<file path="src/rtl/regfile_pkg.sv">
// Shared constants for the decode-stage register file: default geometry and
// symbolic MIPS register numbers.
package regfile_pkg;

  localparam int REGFILE_DW    = 32;
  localparam int REGFILE_NREGS = 32;
  localparam int REGFILE_NREAD = 2;

  localparam int REG_ZERO = 0;
  localparam int REG_AT   = 1;
  localparam int REG_V0   = 2;
  localparam int REG_V1   = 3;
  localparam int REG_A0   = 4;
  localparam int REG_A1   = 5;
  localparam int REG_A2   = 6;
  localparam int REG_A3   = 7;
  localparam int REG_T0   = 8;
  localparam int REG_S0   = 16;
  localparam int REG_T8   = 24;
  localparam int REG_K0   = 26;
  localparam int REG_GP   = 28;
  localparam int REG_SP   = 29;
  localparam int REG_FP   = 30;
  localparam int REG_RA   = 31;

endpackage

</file>
<file path="src/rtl/regfile_scoreboard.sv">
// Per-register busy scoreboard with set-over-clear priority and a registered
// busy count. REGFILE_BYPASS_EN selects the next-state vector for busy_view.
module regfile_scoreboard #(
  parameter int NREGS = 32,
  parameter int AW    = $clog2(NREGS),
  parameter int CW    = $clog2(NREGS + 1)
) (
  input  logic             clk,
  input  logic             rst,
  input  logic             iss_en,
  input  logic [AW-1:0]    iss_addr,
  input  logic             wr_en,
  input  logic [AW-1:0]    wr_addr,
  output logic [NREGS-1:0] busy_view,
  output logic [CW-1:0]    busy_cnt
);

  logic [NREGS-1:0] busy;
  logic [NREGS-1:0] busy_nxt;
  logic [CW-1:0]    cnt_nxt;
  logic             iss_hit;
  logic             wr_hit;
  logic             set_new;
  logic             clr_old;

  assign iss_hit = iss_en && (iss_addr != '0);
  assign wr_hit  = wr_en && (wr_addr != '0);

  // A clear only counts when it actually drops a set bit and is not
  // overridden by a same-address issue.
  assign set_new = iss_hit && !busy[iss_addr];
  assign clr_old = wr_hit && busy[wr_addr] && !(iss_hit && (iss_addr == wr_addr));

  // NOTE: every variable in an always_comb gets a default first, so no path
  // leaves it unassigned and no latch is inferred.
  always_comb begin
    busy_nxt = busy;
    if (wr_hit)  busy_nxt[wr_addr]  = 1'b0;
    if (iss_hit) busy_nxt[iss_addr] = 1'b1;
    busy_nxt[0] = 1'b0;
  end

  always_comb begin
    cnt_nxt = busy_cnt;
    if (set_new && !clr_old)      cnt_nxt = busy_cnt + 1'b1;
    else if (clr_old && !set_new) cnt_nxt = busy_cnt - 1'b1;
  end

  // NOTE: sequential state uses non-blocking assignments so every flop
  // samples the pre-edge values regardless of statement order.
  always_ff @(posedge clk or posedge rst) begin
    if (rst) begin
      busy     <= '0;
      busy_cnt <= '0;
    end else begin
      busy     <= busy_nxt;
      busy_cnt <= cnt_nxt;
    end
  end

`ifdef REGFILE_BYPASS_EN
  assign busy_view = busy_nxt;
`else
  assign busy_view = busy;
`endif

endmodule

</file>
<file path="src/rtl/regfile_mp.sv">
// Multi-read-port register file with registered reads and busy scoreboard.
// Defining REGFILE_BYPASS_EN forwards same-cycle writeback data and busy state.
module regfile_mp
  import regfile_pkg::*;
#(
  parameter int  DW    = REGFILE_DW,
  parameter int  NREGS = REGFILE_NREGS,
  parameter int  NREAD = REGFILE_NREAD,
  localparam int AW    = $clog2(NREGS),
  localparam int CW    = $clog2(NREGS + 1)
) (
  input  logic                clk,
  input  logic                rst,
  input  logic [NREAD*AW-1:0] rd_addr,
  output logic [NREAD*DW-1:0] rd_data,
  output logic [NREAD-1:0]    rd_busy,
  input  logic                wr_en,
  input  logic [AW-1:0]       wr_addr,
  input  logic [DW-1:0]       wr_data,
  input  logic                iss_en,
  input  logic [AW-1:0]       iss_addr,
  output logic [CW-1:0]       busy_cnt
);

  logic [DW-1:0]    regs [NREGS];
  logic [NREGS-1:0] busy_view;
  logic             wr_hit;

  assign wr_hit = wr_en && (wr_addr != '0);

  // NOTE: the array is reset because architectural state must read zero after
  // reset; this keeps it in flops rather than a RAM macro without reset.
  always_ff @(posedge clk or posedge rst) begin
    if (rst) begin
      for (int i = 0; i < NREGS; i++) regs[i] <= '0;
    end else if (wr_hit) begin
      regs[wr_addr] <= wr_data;
    end
  end

  regfile_scoreboard #(
    .NREGS (NREGS),
    .AW    (AW),
    .CW    (CW)
  ) u_scoreboard (
    .clk       (clk),
    .rst       (rst),
    .iss_en    (iss_en),
    .iss_addr  (iss_addr),
    .wr_en     (wr_en),
    .wr_addr   (wr_addr),
    .busy_view (busy_view),
    .busy_cnt  (busy_cnt)
  );

  for (genvar gi = 0; gi < NREAD; gi++) begin : g_rd
    logic [AW-1:0] addr;
    logic [DW-1:0] data_d;
    logic [DW-1:0] data_q;
    logic          busy_q;

    assign addr = rd_addr[gi*AW +: AW];

    always_comb begin
      data_d = '0;
      if (addr != '0) data_d = regs[addr];
`ifdef REGFILE_BYPASS_EN
      if (wr_hit && (wr_addr == addr)) data_d = wr_data;
`endif
    end

    always_ff @(posedge clk or posedge rst) begin
      if (rst) begin
        data_q <= '0;
        busy_q <= 1'b0;
      end else begin
        data_q <= data_d;
        busy_q <= busy_view[addr];
      end
    end

    assign rd_data[gi*DW +: DW] = data_q;
    assign rd_busy[gi]          = busy_q;
  end

endmodule

</file>
<file path="config.mk">
export PLATFORM = ihp-sg13g2
export DESIGN_NAME = regfile_mp
export DESIGN_NICKNAME = d
export VERILOG_FILES = /design/src/rtl/regfile_pkg.sv /design/src/rtl/regfile_scoreboard.sv /design/src/rtl/regfile_mp.sv
export SDC_FILE = /design/constraint.sdc
export NUM_CORES = 2
export LEC_CHECK = 0
export BUFFER_PORTS_ARGS = -buffer_cell sg13g2_buf_2
export CORE_MARGIN = 25
export CORE_UTILIZATION = 55
export DETAILED_ROUTE_END_ITERATION = 6
export PLACE_DENSITY = 0.74
export SLEW_MARGIN = 20
export SYNTH_ARGS = -nofsm -noshare
export SYNTH_HDL_FRONTEND = slang
export SYNTH_HIERARCHICAL = 1
export SYNTH_SLANG_ARGS = --single-unit
export TNS_END_PERCENT = 50
</file>
<file path="constraint.sdc">
create_clock -name clk -period 59 [get_ports clk]
set_input_delay 2.95 -clock clk [delete_from_list [all_inputs] [get_ports clk]]
set_output_delay 2.95 -clock clk [all_outputs]
set_load 0.05 [all_outputs]
</file>
Yosys cells after proc, flatten, opt, wreduce, memory -nomap -nowiden
Index checks and enable logic that the tools add are counted.

Register bits: 1127. Output and inout bits: 72.

Bitwise gates (word level): 6. $lt $le $gt $ge: 10. Reductions and logical operators: 20. Add/sub/neg operators: 2. Multiplexer cells: 27. Equal/unequal tests: 1.

Operators by type and width (number): $bwmux 1024 (1); $bmux 32 s5 (2); $mux 32 (9); $demux 32 s5 (1); $and 32x32->32 (1); $not 32->32 (1); $or 32x32->32 (1); $lt 5x6->1 const B (4); $bmux 1 s5 (4); $reduce_bool 5->1 (4); $ge 6x6->1 const B (3); $not 5->6 (3); $mux 6 (2); $logic_and 1x1->1 (11); $demux 1 s5 (2); $ge 5x1->1 const B (2); $add 6x1->6 const B (1); $lt 6x1->1 const B (1); $mux 1 (6); $sub 6x1->6 const B (1); $eq 5x5->1 (1); $logic_not 1->1 (4); $reduce_bool 2->1 (1).

Longest topological paths before layout
Depth after elaboration: 9. Depth in mapped cells: 9. Depth with buffers taken out: 7.

Modules after synthesis
The synthesis kept the hierarchy.

Modules (own cells, without submodules): regfile_mp (cells each 3862, times used 1, area an instance 106343.6 µm²); regfile_scoreboard (cells each 263, times used 1, area an instance 4361.7 µm²).

Least setup slack after synthesis
No wires, ideal clock.

Kind: input-to-reg. Start point: input wr_addr[2]. End point: register u_scoreboard.busy_cnt[2]. Path buffers: 1. Setup time: 0.132 ns. Stages: 8. Slack: 54.848 ns. Arrival time: 4.020 ns. Cells stage by stage: buf_8 > nand3b_1 > nand2b_1 > and4_1 > mux2_1 > a221oi_1 > a22oi_1 > xnor2_1.

Cells in the longest elaborated chain, start to end: 7. Elaborated cells between the ends (all ways): 14. Those cells by class: eq/ne: 1; mux: 3; reduce/logical: 10.

RTL lines: start: declaration (RTL line regfile_mp.sv:18) `input logic [AW-1:0] wr_addr,`; $bmux 1 s5, or another cell as far along (RTL line regfile_scoreboard.sv:32) `assign clr_old = wr_hit && busy[wr_addr] && !(iss_hit && (iss_addr == wr_addr));`; $mux 1 (implied by the code), or another cell as far along (RTL line regfile_scoreboard.sv:32); $logic_and 1x1->1 or $logic_not 1->1 (tied branches) (RTL line regfile_scoreboard.sv:32); $logic_and 1x1->1 * (RTL line regfile_scoreboard.sv:32); $logic_not 1->1 (RTL line regfile_scoreboard.sv:45) `if (set_new && !clr_old) cnt_nxt = busy_cnt + 1'b1;`; $logic_and 1x1->1 (RTL line regfile_scoreboard.sv:45); $mux 6 or $reduce_bool 2->1 (tied branches); end signal: assignment (RTL line regfile_scoreboard.sv:57) `busy_cnt <= cnt_nxt;`; end: declaration (RTL line regfile_scoreboard.sv:15) `output logic [CW-1:0] busy_cnt`.

Mark *: on every way between the ends. The rest lies on a longest branch, timed or not. The select of a mux whose other input is x is not followed. A chain may end at the register's enable or synchronous reset.

Worst setup path after layout
Start point: input rd_addr[0]. End point: register g_rd[0].busy_q.

Cells in the longest elaborated chain, start to end: 2.

RTL lines: start: declaration (RTL line regfile_mp.sv:14) `input logic [NREAD*AW-1:0] rd_addr,`; $bmux 1 s5 (RTL line regfile_mp.sv:78) `busy_q <= busy_view[addr];`; $mux 1 (implied by the code) (RTL line regfile_mp.sv:78); end signal: assignment (RTL line regfile_mp.sv:78); end: declaration (RTL line regfile_mp.sv:60) `logic busy_q;`.

No other way between the ends. The select of a mux whose other input is x is not followed.

==> results.txt <==
status - finished, violations left
failing checks - max-fanout violations
setup ws final - 53.22 ns
root buf cell - buf_16
core area - 0.200 mm2
first-pass GRT wire length - 356 mm
# nets final - 4728
Post-Syn Area - 0.111 mm2
Finished Layout Cells - 4685
H-tree depth - 5
Die H - 499 um
CP max FO - 8
Max IR drop VDD - 411 uV
cts repair resizes - 0
Final HPWL DP - 185 mm
routed len/inst - 53.5 um
Leak - 6140 nW
Yosys cell types - 40
CP Capture Point - g_rd[0].busy_q
Worst Path Arrival - 6.04 ns
vias in the first global route - 39.7k
Fmax - 173 MHz
Crit path top cell by count - buf_1
Initial Util - 0.554
num rows - 118
tap cells - 0
MaxCap Viol Count - 0
slew margin rel. - 0.578
Die Area - 0.249 mm2
DIE WIDTH - 499 um
CTS Hold Buffers Added - 0
final setup TNS - 0 ns
sequential area share after synthesis - 0.485
final wirelength - 251 mm
CP Buf/Inv Count - 9
WHS - 0.288 ns
clock sink total - 1095
Reg clk slew, reported paths - 0.03 ns
number of iterations in the first detailed-routing pass - 5
Critical Path Max Stage Delay - 0.35 ns
RSZ-0062 raised after global routing - false
Via Count - 38.7k
vias per cell - 8.25
FF-to-FF Start - u_scoreboard/busy_view[19]
R2R depth - 7
Reg2Reg Capture Point - u_scoreboard/busy_cnt[2]
synth warn - 4
cell count after synthesis - 4125
total global-route track usage - 0.126
pre-CTS setup slack - 52.84 ns
postcts setup bufs - 0
fin crit period - 5.78 ns
Hold Crit Class - reg -> reg
Slew Limit Fails - 0
Final Core Density - 0.583
placed instance count - 4484
area grow syn2layout - 5.25%
Synth Flop Type - dfrbpq_1
Setup Crit Path Kind - in -> reg
Final period util - 0.0980
post-route ant nets - 0
CP required - 59.26 ns
I/O pin total - 128
CTS Buf Count - 186
clock skew - 0.0226 ns
Setup crit start kind - input pin
initial antenna violation count - 7
Pwr Density - 19.7 mW/mm2
# fillers - 9315
Critical Path Sink Type - flip-flop
gr ovfl total - 0
Crit path depth - 13
flop2flop setup slack - 57.37 ns
CTS tree - built
Skew-Pair Late Insertion Delay - 0.42 ns
Slew @ Worst Pin - 1.06 ns
Mean Syn Cell Area - 26.8 um2
flops & latches, synth - 1095
Routability Congestion - 0.557
CP startpoint - rd_addr[0]
slowest CP cell - buf_1
drt initial violations - 2875
delay-heaviest family, CP - buffers and inverters
max-fanout violation count - 1
final number of setup-violating endpoints - 0
critical path cell sequence - buf_2 -> buf_1 -> buf_1 -> buf_1 -> buf_1 -> buf_1 -> buf_1 -> buf_1 -> buf_1 -> mux4_1 -> mux2_1 -> a22oi_1 -> o21ai_1
Final Hold Viols - 0
maximum clock path buffer count - 4
IO buf count - 127
syn nets - 4181
fraction of layout cells with a size suffix above 1 - 0.0782
maximum number of pins on one net before global-route repair - 17
DRC Markers - 0
-- per-stage QoR --
stage	total power [mW]	area, um2
3_5_place_dp	1.58	108000
4_1_cts	2.29	116000
3_3_place_gp	1.57	108000
5_1_grt	2.35	117000
6_report	2.30	117000
2_1_floorplan	1.57	111000
-- cell usage after synthesis (all sizes together) (6+ instances only) --
cell type  count  area share
mux2        1182        0.19
dfrbpq      1095        0.48
buf          497       0.086
mux4         469        0.16
o21ai        204       0.017
nand2        179       0.012
a22oi        153       0.015
nand2b        95      0.0078
nand3         51      0.0042
nor2          47      0.0039
nor2b         25      0.0023
nand4         17      0.0017
nor3          17      0.0015
inv           16     0.00093
a221oi        15      0.0020
a21oi         13      0.0011
or2           11     0.00090
xnor2          8      0.0010
and2           6     0.00049
nor4           6     0.00079
-- layer usage --
| layer | global-route usage | wire length [um] |
|---|---|---|
| Metal5 | 0.000540 | 410 |
| Metal4 | 0.00471 | 9920 |
| Metal3 | 0.216 | 119000 |
| Metal2 | 0.291 | 121000 |
-- worst min-delay path by stage --
| stage | end | depth (start not counted) | slack [ns] | startpoint |
|---|---|---|---|---|
| floorplan | u_scoreboard/busy_view[14] | 2 | 0.30 | u_scoreboard/busy_view[14] |
| global placement | u_scoreboard/busy_cnt[5] | 1 | 0.27 | u_scoreboard/busy_cnt[5] |
| detailed placement | u_scoreboard/busy_cnt[5] | 1 | 0.29 | u_scoreboard/busy_cnt[5] |
| CTS | u_scoreboard/busy_cnt[5] | 1 | 0.30 | u_scoreboard/busy_cnt[5] |
| global route | u_scoreboard/busy_cnt[5] | 1 | 0.31 | u_scoreboard/busy_cnt[5] |
| finish | u_scoreboard/busy_cnt[5] | 1 | 0.29 | u_scoreboard/busy_cnt[5] |
-- report_power, final --
group          internal (mW)  switching, mW
clock                  0.481          0.236
combinational          0.171          0.127
sequential              1.20         0.0819
total                   1.85          0.445
-- layout make-up --
class,count,area (um2),area share
flip-flops and latches,1095,53600,0.460
repair buffers,856,6440,0.0553
tie cells,1,7.26,0.0000623
clock buffers,195,8850,0.0759
multi-input cells,2516,47400,0.407
diodes,5,27.2,0.000234
inverters,16,103,0.000888
clock inverters,1,5.44,0.0000467
-- state kept, by name, summed over array words and instances (netlist names) --
register                count
g_rd.data_q                64
g_rd.busy_q                 2
u_scoreboard/busy_view     31
u_scoreboard/busy_cnt       6
regs                      992
-- cells in the final DEF, fill, tap and decap left out, types with 5 or more instances in the layout --
| cell type | n |
|---|---|
| a21oi_1 | 13 |
| a221oi_1 | 15 |
| a22oi_1 | 153 |
| and2_1 | 6 |
| antennanp | 5 |
| buf_1 | 729 |
| buf_16 | 195 |
| buf_2 | 127 |
| dfrbpq_1 | 1095 |
| inv_1 | 14 |
| mux2_1 | 1182 |
| mux4_1 | 469 |
| nand2_1 | 175 |
| nand2b_1 | 94 |
| nand3_1 | 51 |
| nand3b_1 | 5 |
| nand4_1 | 17 |
| nor2_1 | 21 |
| nor2_2 | 26 |
| nor2b_1 | 18 |
| nor2b_2 | 7 |
| nor3_1 | 16 |
| o21ai_1 | 204 |
| or2_1 | 11 |
| xnor2_1 | 8 |
-- kinds of logic (layout without fill, tap and decap cells) --
| group | after synthesis | in the layout | synth area share |
|---|---|---|---|
| multiplexers | 1651 | 1651 | 0.355 |
| other | 1 | 6 | 0.0000656 |
| AND/OR/NAND/NOR | 467 | 467 | 0.0370 |
| XOR/XNOR | 11 | 11 | 0.00144 |
| flip-flops | 1095 | 1095 | 0.485 |
| AO/OA/AOI/OAI | 387 | 387 | 0.0350 |
| buffers and inverters | 513 | 1068 | 0.0868 |
(Power assumes the default switching activity.)
